===== config.mk =====
export PLATFORM = asap7
export DESIGN_NAME = sccb_target
export DESIGN_NICKNAME = d
export VERILOG_FILES = /design/src/rtl/sccb_target.sv
export SDC_FILE = /design/constraint.sdc
export NUM_CORES = 1
export LEC_CHECK = 0
export BUFFER_PORTS_ARGS = -buffer_cell BUFx2_ASAP7_75t_R
export CORE_MARGIN = 0.5
export CORE_UTILIZATION = 35
export CORNER = BC
export DETAILED_ROUTE_END_ITERATION = 7
export PLACE_DENSITY = 0.53
export SLEW_MARGIN = 40
export SYNTH_ARGS = -nofsm -noshare
export SYNTH_HDL_FRONTEND = slang
export SYNTH_SLANG_ARGS = --single-unit
export TNS_END_PERCENT = 10

===== constraint.sdc =====
# times in ps, capacitances in fF
create_clock -name PCLK -period 310 [get_ports PCLK]
set_input_delay 15.5 -clock PCLK [delete_from_list [all_inputs] [get_ports PCLK]]
set_output_delay 15.5 -clock PCLK [all_outputs]
set_load 5 [all_outputs]

===== src/rtl/sccb_target.sv =====
// SCCB camera-side target: decodes 3-phase/2-phase writes and 2-phase reads onto a byte register port.
// sioc/siod are double-synchronised plus one history flop; siod_oe follows a pin edge by 3 PCLK, reg_we by 4.
`timescale 1ns/1ps
module sccb_target #(
    parameter logic [7:0] DEV_ID = 8'h42,
    parameter bit         ACK_EN = 1'b1
) (
    input  logic       PCLK,
    input  logic       PRESET,
    input  logic       sioc,
    input  logic       siod_i,
    output logic       siod_oe,
    output logic [7:0] reg_addr,
    output logic [7:0] reg_wdata,
    output logic       reg_we,
    input  logic [7:0] reg_rdata,
    output logic       busy
);
    typedef enum logic [3:0] {
        S_IDLE, S_ID, S_ID_ACK, S_SUB, S_SUB_ACK,
        S_WDAT, S_WDAT_ACK, S_RDAT, S_RD_NA, S_WAIT_STOP
    } state_t;

    state_t     state_q, state_d;
    logic       scl_m_q, scl_s_q, scl_h_q;
    logic       sda_m_q, sda_s_q, sda_h_q;
    logic [3:0] cnt_q, cnt_d;
    logic [7:0] shift_q, shift_d;
    logic [7:0] reg_addr_q, reg_addr_d;
    logic [7:0] reg_wdata_q, reg_wdata_d;
    logic       rw_q, rw_d;
    logic       oe_q, oe_d;
    logic       we_pend_q, we_pend_d;
    logic       reg_we_q, reg_we_d;
    logic       busy_q, busy_d;

    logic       scl_rise, scl_fall, start_det, stop_det;
    logic [7:0] byte_in;

    assign scl_rise  = scl_s_q & ~scl_h_q;
    assign scl_fall  = ~scl_s_q & scl_h_q;
    assign start_det = scl_s_q & scl_h_q & ~sda_s_q & sda_h_q;
    assign stop_det  = scl_s_q & scl_h_q & sda_s_q & ~sda_h_q;
    assign byte_in   = {shift_q[6:0], sda_s_q};

    always_comb begin
        state_d     = state_q;
        cnt_d       = cnt_q;
        shift_d     = shift_q;
        rw_d        = rw_q;
        oe_d        = oe_q;
        reg_addr_d  = reg_addr_q;
        reg_wdata_d = reg_wdata_q;
        we_pend_d   = 1'b0;
        reg_we_d    = we_pend_q;
        busy_d      = busy_q;
        // Bus conditions take priority over any sioc edge seen in the same cycle.
        if (start_det) begin
            state_d = S_ID;
            cnt_d   = 4'd0;
            oe_d    = 1'b0;
            busy_d  = 1'b1;
        end else if (stop_det) begin
            state_d = S_IDLE;
            cnt_d   = 4'd0;
            oe_d    = 1'b0;
            busy_d  = 1'b0;
        end else begin
            case (state_q)
                S_ID, S_SUB, S_WDAT: begin
                    if (scl_rise) begin
                        shift_d = byte_in;
                        cnt_d   = cnt_q + 4'd1;
                        if (cnt_q == 4'd7) begin
                            case (state_q)
                                S_ID: begin
                                    if (byte_in[7:1] == DEV_ID[7:1]) begin
                                        rw_d    = byte_in[0];
                                        state_d = S_ID_ACK;
                                    end else begin
                                        state_d = S_WAIT_STOP;
                                    end
                                end
                                S_SUB: begin
                                    reg_addr_d = byte_in;
                                    state_d    = S_SUB_ACK;
                                end
                                default: begin
                                    reg_wdata_d = byte_in;
                                    we_pend_d   = 1'b1;
                                    state_d     = S_WDAT_ACK;
                                end
                            endcase
                        end
                    end
                end
                // cnt_q == 8 marks the fall opening the 9th bit; the ACK-bit rise clears it.
                S_ID_ACK, S_SUB_ACK, S_WDAT_ACK: begin
                    if (scl_rise) begin
                        cnt_d = 4'd0;
                    end else if (scl_fall) begin
                        if (cnt_q == 4'd8) begin
                            oe_d = ACK_EN && !(state_q == S_ID_ACK && rw_q);
                        end else begin
                            oe_d  = 1'b0;
                            cnt_d = 4'd0;
                            case (state_q)
                                S_ID_ACK: begin
                                    if (rw_q) begin
                                        state_d = S_RDAT;
                                        shift_d = reg_rdata;
                                        oe_d    = ~reg_rdata[7];
                                    end else begin
                                        state_d = S_SUB;
                                    end
                                end
                                S_SUB_ACK: state_d = S_WDAT;
                                default:   state_d = S_WAIT_STOP;
                            endcase
                        end
                    end
                end
                S_RDAT: begin
                    if (scl_rise) begin
                        if (cnt_q != 4'd8) cnt_d = cnt_q + 4'd1;
                    end else if (scl_fall) begin
                        if (cnt_q == 4'd8) begin
                            oe_d    = 1'b0;
                            cnt_d   = 4'd0;
                            state_d = S_RD_NA;
                        end else begin
                            shift_d = {shift_q[6:0], 1'b0};
                            oe_d    = ~shift_q[6];
                        end
                    end
                end
                S_RD_NA: begin
                    if (scl_rise) state_d = S_WAIT_STOP;
                end
                default: ;
            endcase
        end
    end

    always_ff @(posedge PCLK) begin
        if (PRESET) begin
            scl_m_q     <= 1'b1;
            scl_s_q     <= 1'b1;
            scl_h_q     <= 1'b1;
            sda_m_q     <= 1'b1;
            sda_s_q     <= 1'b1;
            sda_h_q     <= 1'b1;
            state_q     <= S_IDLE;
            cnt_q       <= 4'd0;
            shift_q     <= 8'd0;
            rw_q        <= 1'b0;
            oe_q        <= 1'b0;
            reg_addr_q  <= 8'd0;
            reg_wdata_q <= 8'd0;
            we_pend_q   <= 1'b0;
            reg_we_q    <= 1'b0;
            busy_q      <= 1'b0;
        end else begin
            scl_m_q     <= sioc;
            scl_s_q     <= scl_m_q;
            scl_h_q     <= scl_s_q;
            sda_m_q     <= siod_i;
            sda_s_q     <= sda_m_q;
            sda_h_q     <= sda_s_q;
            state_q     <= state_d;
            cnt_q       <= cnt_d;
            shift_q     <= shift_d;
            rw_q        <= rw_d;
            oe_q        <= oe_d;
            reg_addr_q  <= reg_addr_d;
            reg_wdata_q <= reg_wdata_d;
            we_pend_q   <= we_pend_d;
            reg_we_q    <= reg_we_d;
            busy_q      <= busy_d;
        end
    end

    assign siod_oe   = oe_q;
    assign reg_addr  = reg_addr_q;
    assign reg_wdata = reg_wdata_q;
    assign reg_we    = reg_we_q;
    assign busy      = busy_q;
endmodule


==> results of run 1 <==
metrics by stage:
stage,utilization [%],setup slack [ps]
2_1_floorplan,-,102.3
3_3_place_gp,38.41,69.67
3_5_place_dp,38.41,66.61
4_1_cts,40.31,65.69
5_1_grt,40.31,54.92
6_report,40.31,62.87
cells by family after synthesis:
group                  count (synthesis)  share of synthesized area, %
XOR/XNOR                               1                        0.4774
buffers and inverters                 54                         10.37
flip-flops                            42                         36.46
AND/OR/NAND/NOR                       99                         28.13
AO/OA/AOI/OAI                         73                         24.57
flip-flops by register name (all words and copies together), names as in the netlist:
register   cells
reg_addr       8
reg_wdata      8
shift_q        7
cnt_q          4
state_q        4
busy           1
reg_we         1
reg_we_d       1
rw_q           1
scl_h_q        1
scl_m_q        1
scl_s_q        1
sda_h_q        1
sda_m_q        1
sda_s_q        1
siod_oe        1
critical path: stages (launching register included):
cell and delay (ps):
DFFHQNx1 63, NAND2x2 24, NAND2x2 35, AO32x1 27
AND4x2 43, OA211x2 26, OA21x2 15
power groups by stage:
stage | Sequential, W | Combinational [W] | Clock [W]
floorplan | 0.000251 | 0.000192 | 0
global placement | 0.000259 | 0.000189 | 0
detailed placement | 0.000259 | 0.000189 | 0
CTS | 0.000251 | 0.000193 | 0.000171
global route | 0.000253 | 0.000202 | 0.000176
finish | 0.000251 | 0.000193 | 0.000169
area by class of cell:
class                   count  share of cell area (%)
multi-input cells         173                   46.90
clock inverters             1                  0.2680
flip-flops and latches     42                   32.16
clock buffers               7                   2.718
repair buffers             41                   7.925
well taps                  72                   5.513
inverters                  39                   4.518
path summary, 6_finish.rpt:
check | to | cells after the start
hold / removal | shift_q[0] | 4
setup reg to reg | shift_q[4] | 6
setup / recovery | shift_q[4] | 6
hold reg to reg | sda_s_q | 1
per-layer routing:
metal | vias up | routed length [um]
M1 | 990 | -
M4 | 22 | 45
M3 | 105 | 309
M5 | 0 | 16
M7 | - | 0
M6 | 0 | 0
M2 | 1315 | 285
cell usage in the layout (no fill, tap or decap), types with 6 or more instances in the layout:
master    instances
BUFx2            44
DFFHQNx1         42
NAND2x1          40
INVx1            38
OA211x2          26
AO21x1           19
NOR2x1           14
OA21x2           10
AND3x1            9
AND2x2            6
what timing repair did:
action,CTS,global route
endpoints found under the hold margin,6,0
hold buffers,9,0
setup buffers,0,0
==> results.toml, run 1 <==
[flow_run]
maxCapViolCount = 0

[timing]
clock.fmax_ghz = 4.046
finClkSkew_ps = 4.010
min_period_ps = 247.1
hold-worst-slack_ps = 0.9234
tns_ps = 0
maxSlewViolCount = 0
slew-limit-headroom_pct = 60.46
tightestPinTransition_ps = 126.5
setup_viol = 0
min_period_over_period_pct = 79.72
rsz0062_at_grt = "false"
hold_viol_final = 0

[power]
total_power_w = 0.0006129
p_per_area_nw_per_um2 = 16090
pwr-share-seq_pct = 41.0
p_int_w = 0.0004048
peakVddDrop_mv = 3.452
p_clk_share_pct = 27.5
p_switching_w = 0.0002081
combPwrFrac_pct = 31.5
power_switching_share_pct = 33.95
cellLeakagePower_nw = 25.18

[global_routing]
grt_pass1_wl_um = 1057
grt_pass1_vias = 2292
use_m2_pct = 17.58
globalRouteOverflowTotal = 0
grt.total_usage_pct = 7.303
m4_usage_pct = 1.750
grt_max_degree = 28
gr-usage-m3_pct = 14.30
busiest_layer = "M2"

[yosys]
synth_area_per_cell_um2 = 0.1249
yosysSeqAreaShare_pct = 36.46
synthFlopType = "DFFHQNx1"
synthTopCellsByCount = "DFFHQNx1 (42), NAND2x1 (40), INVx1 (38)"
syn-num-nets = 281
synth_most_common_cell = "DFFHQNx1"
synth_top_area_share_pct = 36.46
synth_cell_types = 35
ys_ff_latch = 42
synthTopCellsByArea = "DFFHQNx1 (36%), NAND2x1 (10%), OA211x2 (9.0%)"
synth_async_sr_flop_share_pct = 0
yosysTopAreaCell = "DFFHQNx1"
syn_inst = 269
ys_warn_count = 1
synthesis.area_um2 = 33.59

[finish]
final_cells = 375
area_growth_pct = 13.37
n_fill_cell = 480
fin_area_um2 = 38.08
antenna_cells = 0
nNetsFinal = 314
layout-drive-gt1-share_pct = 35.64
multiInputGateArea_um2 = 17.86
area.sequential_um2 = 12.25

[setup_path]
endpoint_kind = "flop"
cp.arrival_ps = 280
worst-setup-path-type = "reg2reg"
crit_start = "state_q[2]"
crit_fanout = 16
worstSetupStartpointType = "flop"
reg2reg_from = "state_q[2]"
rrSetupSlack_ps = 63
cp.required_ps = 343

[clock_network]
htreeDepth = 2
cts_sinks = 42
clk_path_buf_depth = 2
cts_buffers = 5
cts_resized = 0
path_clk_slew_ps = 33
cts_tree = "done"
insertion_delay_ps = 42
cts_root_buf = "BUFx2"

[floorplanning]
core.rowCount = 36
die_h_um = 10.80
die_w_um = 10.80
core_area_um2 = 94.48
design.die.area_um2 = 116.6
start_util_pct = 35.56
num_io_pins = 31

[routing]
antenna_left = 0
drc_errors = 0
wl_per_cell_um = 1.752
vias = 2432
dr.first_iter.drc_count = 90
dr.pass1.iters = 4
routed_wl_um = 657
avgViaCountPerCell = 6.485

[status]
outcome = "finished clean"

[place]
port_buffers = 30
place_inst = 358
place.detailed.hpwl_um = 480.6
routabilityCongestion = 0.5843
postPlaceCellArea_um2 = 36.29

[hold_path]
min_from = "reg_rdata[0]"
min_path_type = "in2reg"
No activity file was read; power rests on OpenSTA's default activity.
==> run 2, diff against run 1 <==
--- a/config.mk
+++ b/config.mk
@@ -5,12 +5,13 @@
 export SDC_FILE = /design/constraint.sdc
 export NUM_CORES = 1
 export LEC_CHECK = 0
+export ABC_AREA = 1
 export BUFFER_PORTS_ARGS = -buffer_cell BUFx2_ASAP7_75t_R
 export CORE_MARGIN = 0.5
 export CORE_UTILIZATION = 35
 export CORNER = BC
 export DETAILED_ROUTE_END_ITERATION = 7
-export PLACE_DENSITY = 0.53
+export PLACE_DENSITY = 0.55
 export SLEW_MARGIN = 40
 export SYNTH_ARGS = -nofsm -noshare
 export SYNTH_HDL_FRONTEND = slang
==> constraint.sdc (replaced) <==
# times in ps, capacitances in fF
create_clock -name PCLK -period 219 [get_ports PCLK]
set_input_delay 10.95 -clock PCLK [delete_from_list [all_inputs] [get_ports PCLK]]
set_output_delay 10.95 -clock PCLK [all_outputs]
set_load 5 [all_outputs]
==> results.toml, run 2 <==
[status]
outcome = "finished clean"

[clock_network]
cts_setup_buffers = 0
cts_sinks = 42
cts_root_buf = "BUFx2"
insertion_delay_ps = 41
clk_path_buf_depth = 2
cts_tree = "done"
cts_buffers = 5
path_clk_slew_ps = 29
htreeDepth = 2

[yosys]
synth_cell_types = 25
ys_ff_latch = 42
yosysSeqAreaShare_pct = 31.85
syn-num-nets = 330
synthTopCellsByArea = "DFFHQNx1 (32%), OA21x2 (9.6%), AOI21x1 (7.3%)"
yosysTopAreaCell = "DFFHQNx1"
synth_area_per_cell_um2 = 0.1209
ys_warn_count = 1
synth_async_sr_flop_share_pct = 0
syn_inst = 318
synthFlopType = "DFFHQNx1"
synth_most_common_cell = "INVx1"
synthTopCellsByCount = "INVx1 (47), DFFHQNx1 (42), OA21x2 (36)"
synthesis.area_um2 = 38.45
synth_top_area_share_pct = 31.85

[routing]
routed_wl_um = 748
wl_per_cell_um = 1.681
drt-m2-wl_um = 329
dr.pass1.iters = 3
vias = 2747
avgViaCountPerCell = 6.173
wl_m4_um = 40
m3_length_um = 361
antenna_left = 0
drc_errors = 0
dr.first_iter.drc_count = 8

[floorplanning]
core_area_um2 = 106.9
die_h_um = 11.48
num_io_pins = 31
core.rowCount = 38
start_util_pct = 35.96
design.die.area_um2 = 131.8
die_w_um = 11.48

[hold_path]
min_from = "reg_rdata[7]"
min_path_type = "in2reg"

[timing]
hold_viol_final = 0
min_period_over_period_pct = 94.77
slew-limit-headroom_pct = 80.06
clock.fmax_ghz = 4.818
min_period_ps = 207.6
maxSlewViolCount = 0
setup_viol = 0
rsz0062_at_grt = "false"
finClkSkew_ps = 3.890
tns_ps = 0
hold-worst-slack_ps = 0.6678
tightestPinTransition_ps = 63.82

[setup_path]
crit_chain = "INVx2 > NOR2x1 > NAND3x2 > NAND2x2 > AOI21x1 > BUFx3 > OAI21x1 > AOI21x1"
crit_fanout = 6
cp.arrival_ps = 239
path_buf_inv = 2
cp.required_ps = 251
crit_start = "state_q[3]"
endpoint_kind = "flop"
worstSetupStartpointType = "flop"
crit_top_cell = "AOI21x1"
worst-setup-path-type = "reg2reg"
critPathTopFamily = "simple AND/OR/NAND/NOR gates"
cpPeakStageDelay_ps = 58
reg2reg_from = "state_q[3]"
cp_slowest_cell = "DFFHQNx1"

[global_routing]
grt_max_degree = 22
grt.total_usage_pct = 7.212
globalRouteOverflowTotal = 0
grt_pass1_wl_um = 1235
grt_pass1_vias = 2624

[place]
place.detailed.hpwl_um = 604.5
routabilityCongestion = 0.5389
port_buffers = 30

[power]
peakVddDrop_mv = 5.298
p_per_area_nw_per_um2 = 22780
cellLeakagePower_nw = 29.46

[finish]
nNetsFinal = 380
layout-drive-gt1-share_pct = 36.86
layout_commonest_cell = "INVx1"
area_growth_pct = 15.55
final_cell_mix = "INVx1 (47), DFFHQNx1 (42), BUFx2 (42)"
antenna_cells = 0

[flow_run]
maxCapViolCount = 0
run 2: timing repair:
| action | in CTS | in global routing |
|---|---|---|
| resized for setup | 0 | 0 |
| hold endpoints to repair | 10 | 1 |
| hold buffers | 6 | 1 |
run 2: worst min-delay path, stage by stage:
cell     delay, ps
BUFx2           10
BUFx2           12
OAI21x1          7
AOI21x1          9
AOI21x1          6
run 2: kinds of logic (layout without fill, tap and decap cells):
kind of cell | Yosys count | after routing | synth area share (%)
XOR/XNOR | 1 | 1 | 0.4171
AND/OR/NAND/NOR | 112 | 112 | 30.87
flip-flops | 42 | 42 | 31.85
AO/OA/AOI/OAI | 98 | 98 | 27.72
buffers and inverters | 65 | 116 | 9.139
run 2: final timing paths:
path | to | slack, ps | depth (start not counted)
setup / recovery | state_q[2] | 11 | 8
setup reg to reg | state_q[2] | 11 | 8
hold reg to reg | scl_s_q | 32 | 1
hold / removal | siod_oe | 0.7 | 5
run 2: where the power goes:
| group | switching (W) | total (W) | internal [W] |
|---|---|---|---|
| clock network | 0.000100 | 0.000148 | 0.0000473 |
| registers | 0.0000234 | 0.000343 | 0.000319 |
| logic | 0.000342 | 0.000522 | 0.000180 |
run 2: final cells by class:
cell class,instances,area (um^2)
Timing Repair Buffer,53,4.097
Sequential cell,42,12.25
Multi-Input combinational cell,211,22.69
Inverter,55,2.552
Clock buffer,6,0.4811
Fill cell,551,62.50
Tap cell,76,2.216
Clock inverter,2,0.1458
run 2: per-layer routing:
layer	share of wire [%]	vias to the layer above	track usage, %
M1	-	1131	-
M2	44	1502	17.39
M3	48	89	14.10
M4	5.3	25	1.626
M5	2.1	0	1.991
M6	0	0	0
M7	0	-	0
run 2: stage by stage:
step                      instance area (um^2)  setup slack [ps]  instances  total power (W)  utilization, %
final                                    44.43             11.44        445         0.001012           41.55
after CTS                                44.35             11.81        444         0.001019           41.48
after global routing                     44.43             1.685        445         0.001048           41.55
after detailed placement                 43.29             12.77        430        0.0008754           40.48
after global placement                   43.29             13.09        430        0.0008745           40.48
after floorplan                          38.45             15.98        318        0.0008153               -
==> run 3, diff against run 2 <==
--- a/config.mk
+++ b/config.mk
@@ -12,6 +12,7 @@
 export CORNER = BC
 export DETAILED_ROUTE_END_ITERATION = 7
 export PLACE_DENSITY = 0.55
+export SETUP_SLACK_MARGIN = 15.0
 export SLEW_MARGIN = 40
 export SYNTH_ARGS = -nofsm -noshare
 export SYNTH_HDL_FRONTEND = slang
==> results.toml, run 3 (synthesis results as in run 2) <==
[status]
outcome = "finished clean"

[finish]
final_cell_mix = "INVx1 (47), BUFx2 (42), DFFHQNx1 (39)"
final_cells = 451
nNetsFinal = 386
layout-drive-gt1-share_pct = 38.67
area_growth_pct = 17.03
antenna_cells = 0
layout_commonest_cell = "INVx1"
final_util_pct = 42.08

[routing]
wl_per_cell_um = 1.667
antenna_left = 0
routed_wl_um = 752
drt-m2-wl_um = 327
drc_errors = 0
dr.first_iter.drc_count = 10
avgViaCountPerCell = 6.133
dr.pass1.iters = 6
wl_m4_um = 44
m3_length_um = 363
vias = 2766

[power]
cellLeakagePower_nw = 30.50
p_per_area_nw_per_um2 = 22720
peakVddDrop_mv = 5.382

[clock_network]
cts_buffers = 5
cts_sinks = 42
cts_tree = "done"
cts_root_buf = "BUFx2"
path_clk_slew_ps = 29
insertion_delay_ps = 41
htreeDepth = 2
clk_path_buf_depth = 2

[setup_path]
worstSetupStartpointType = "flop"
cp.required_ps = 251
cp.arrival_ps = 228
endpoint_kind = "flop"
crit_fanout = 5
worst-setup-path-type = "reg2reg"

[floorplanning]
design.die.area_um2 = 131.8
die_w_um = 11.48
die_h_um = 11.48
core.rowCount = 38
num_io_pins = 31
start_util_pct = 35.96
core_area_um2 = 106.9

[place]
port_buffers = 30
place.detailed.hpwl_um = 604.5
place_inst = 430
routabilityCongestion = 0.5389

[hold_path]
min_path_type = "in2reg"

[timing]
tns_ps = 0
clock.fmax_ghz = 5.096
hold_viol_final = 0
min_period_ps = 196.2
setup_viol = 0
slew-limit-headroom_pct = 85.94
min_period_over_period_pct = 89.60
maxSlewViolCount = 0
finClkSkew_ps = 4.084
rsz0062_at_grt = "false"
tightestPinTransition_ps = 45.00

[global_routing]
grt_max_degree = 22
grt_pass1_wl_um = 1235
grt.total_usage_pct = 7.212
grt_pass1_vias = 2624
globalRouteOverflowTotal = 0

[flow_run]
maxCapViolCount = 0
## run 3: changes by cell type in the layout (fill, tap and decap cells not counted)
cell      previous run  this run
DFFHQNx2             0         3
DFFHQNx1            42        39
BUFx3               16        22
## run 3: per-stage QoR
stage               hold slack, ps  setup slack (ps)  total power (W)  area [um^2]
floorplan                    15.50             15.98        0.0008153        38.45
global placement             27.26             13.09        0.0008745        43.29
detailed placement           27.15             12.77        0.0008754        43.29
CTS                         0.3418             16.28         0.001020        44.38
global route                0.5097             14.32         0.001058        44.99
finish                      0.6271             22.78         0.001022        44.99
## run 3: report_power, final
part | total, W | switching (W) | internal (W)
Sequential | 0.000342 | 0.0000217 | 0.000320
Combinational | 0.000532 | 0.000346 | 0.000187
Clock | 0.000148 | 0.000101 | 0.0000473
## run 3: cell type report
cell class              count  area (um^2)
fillers                   548        61.94
multi-input cells         211        22.69
flip-flops and latches     42        12.29
repair buffers             59        4.622
inverters                  55        2.552
well taps                  76        2.216
clock buffers               6       0.4811
clock inverters             2       0.1458
## run 3: final timing paths
check | slack, ps | depth (start not counted) | to | startpoint
hold / removal | 0.6 | 5 | siod_oe | reg_rdata[7]
setup / recovery | 23 | 8 | state_q[0] | state_q[3]
setup reg to reg | 23 | 8 | state_q[0] | state_q[3]
hold reg to reg | 32 | 1 | scl_s_q | scl_m_q
## run 3: per-layer routing
metal	vias to the layer above	track usage (%)	part of all wire, %
M7	-	0	0
M6	0	0	0
M5	0	1.991	2.3
M4	25	1.626	5.9
M3	102	14.10	48
M2	1496	17.39	43
M1	1143	-	-
## run 3: worst max-delay path, stage by stage, from the launching register on
cell and delay (ps):
DFFHQNx2 55, INVx2 14, NOR2x1 17, NAND3x2 26, NAND2x2 17, AOI21x1 19, BUFx3 21, OAI21x1 8
AOI21x1 8
## run 3: repair_timing
| item | in CTS | in global routing |
|---|---|---|
| resized for setup | 2 | 1 |
| pin swaps | 0 | 1 |
| setup endpoints to repair | 12 | 15 |
| hold endpoints to repair | 10 | 1 |
| hold buffers | 6 | 1 |
| setup buffers | 0 | 6 |
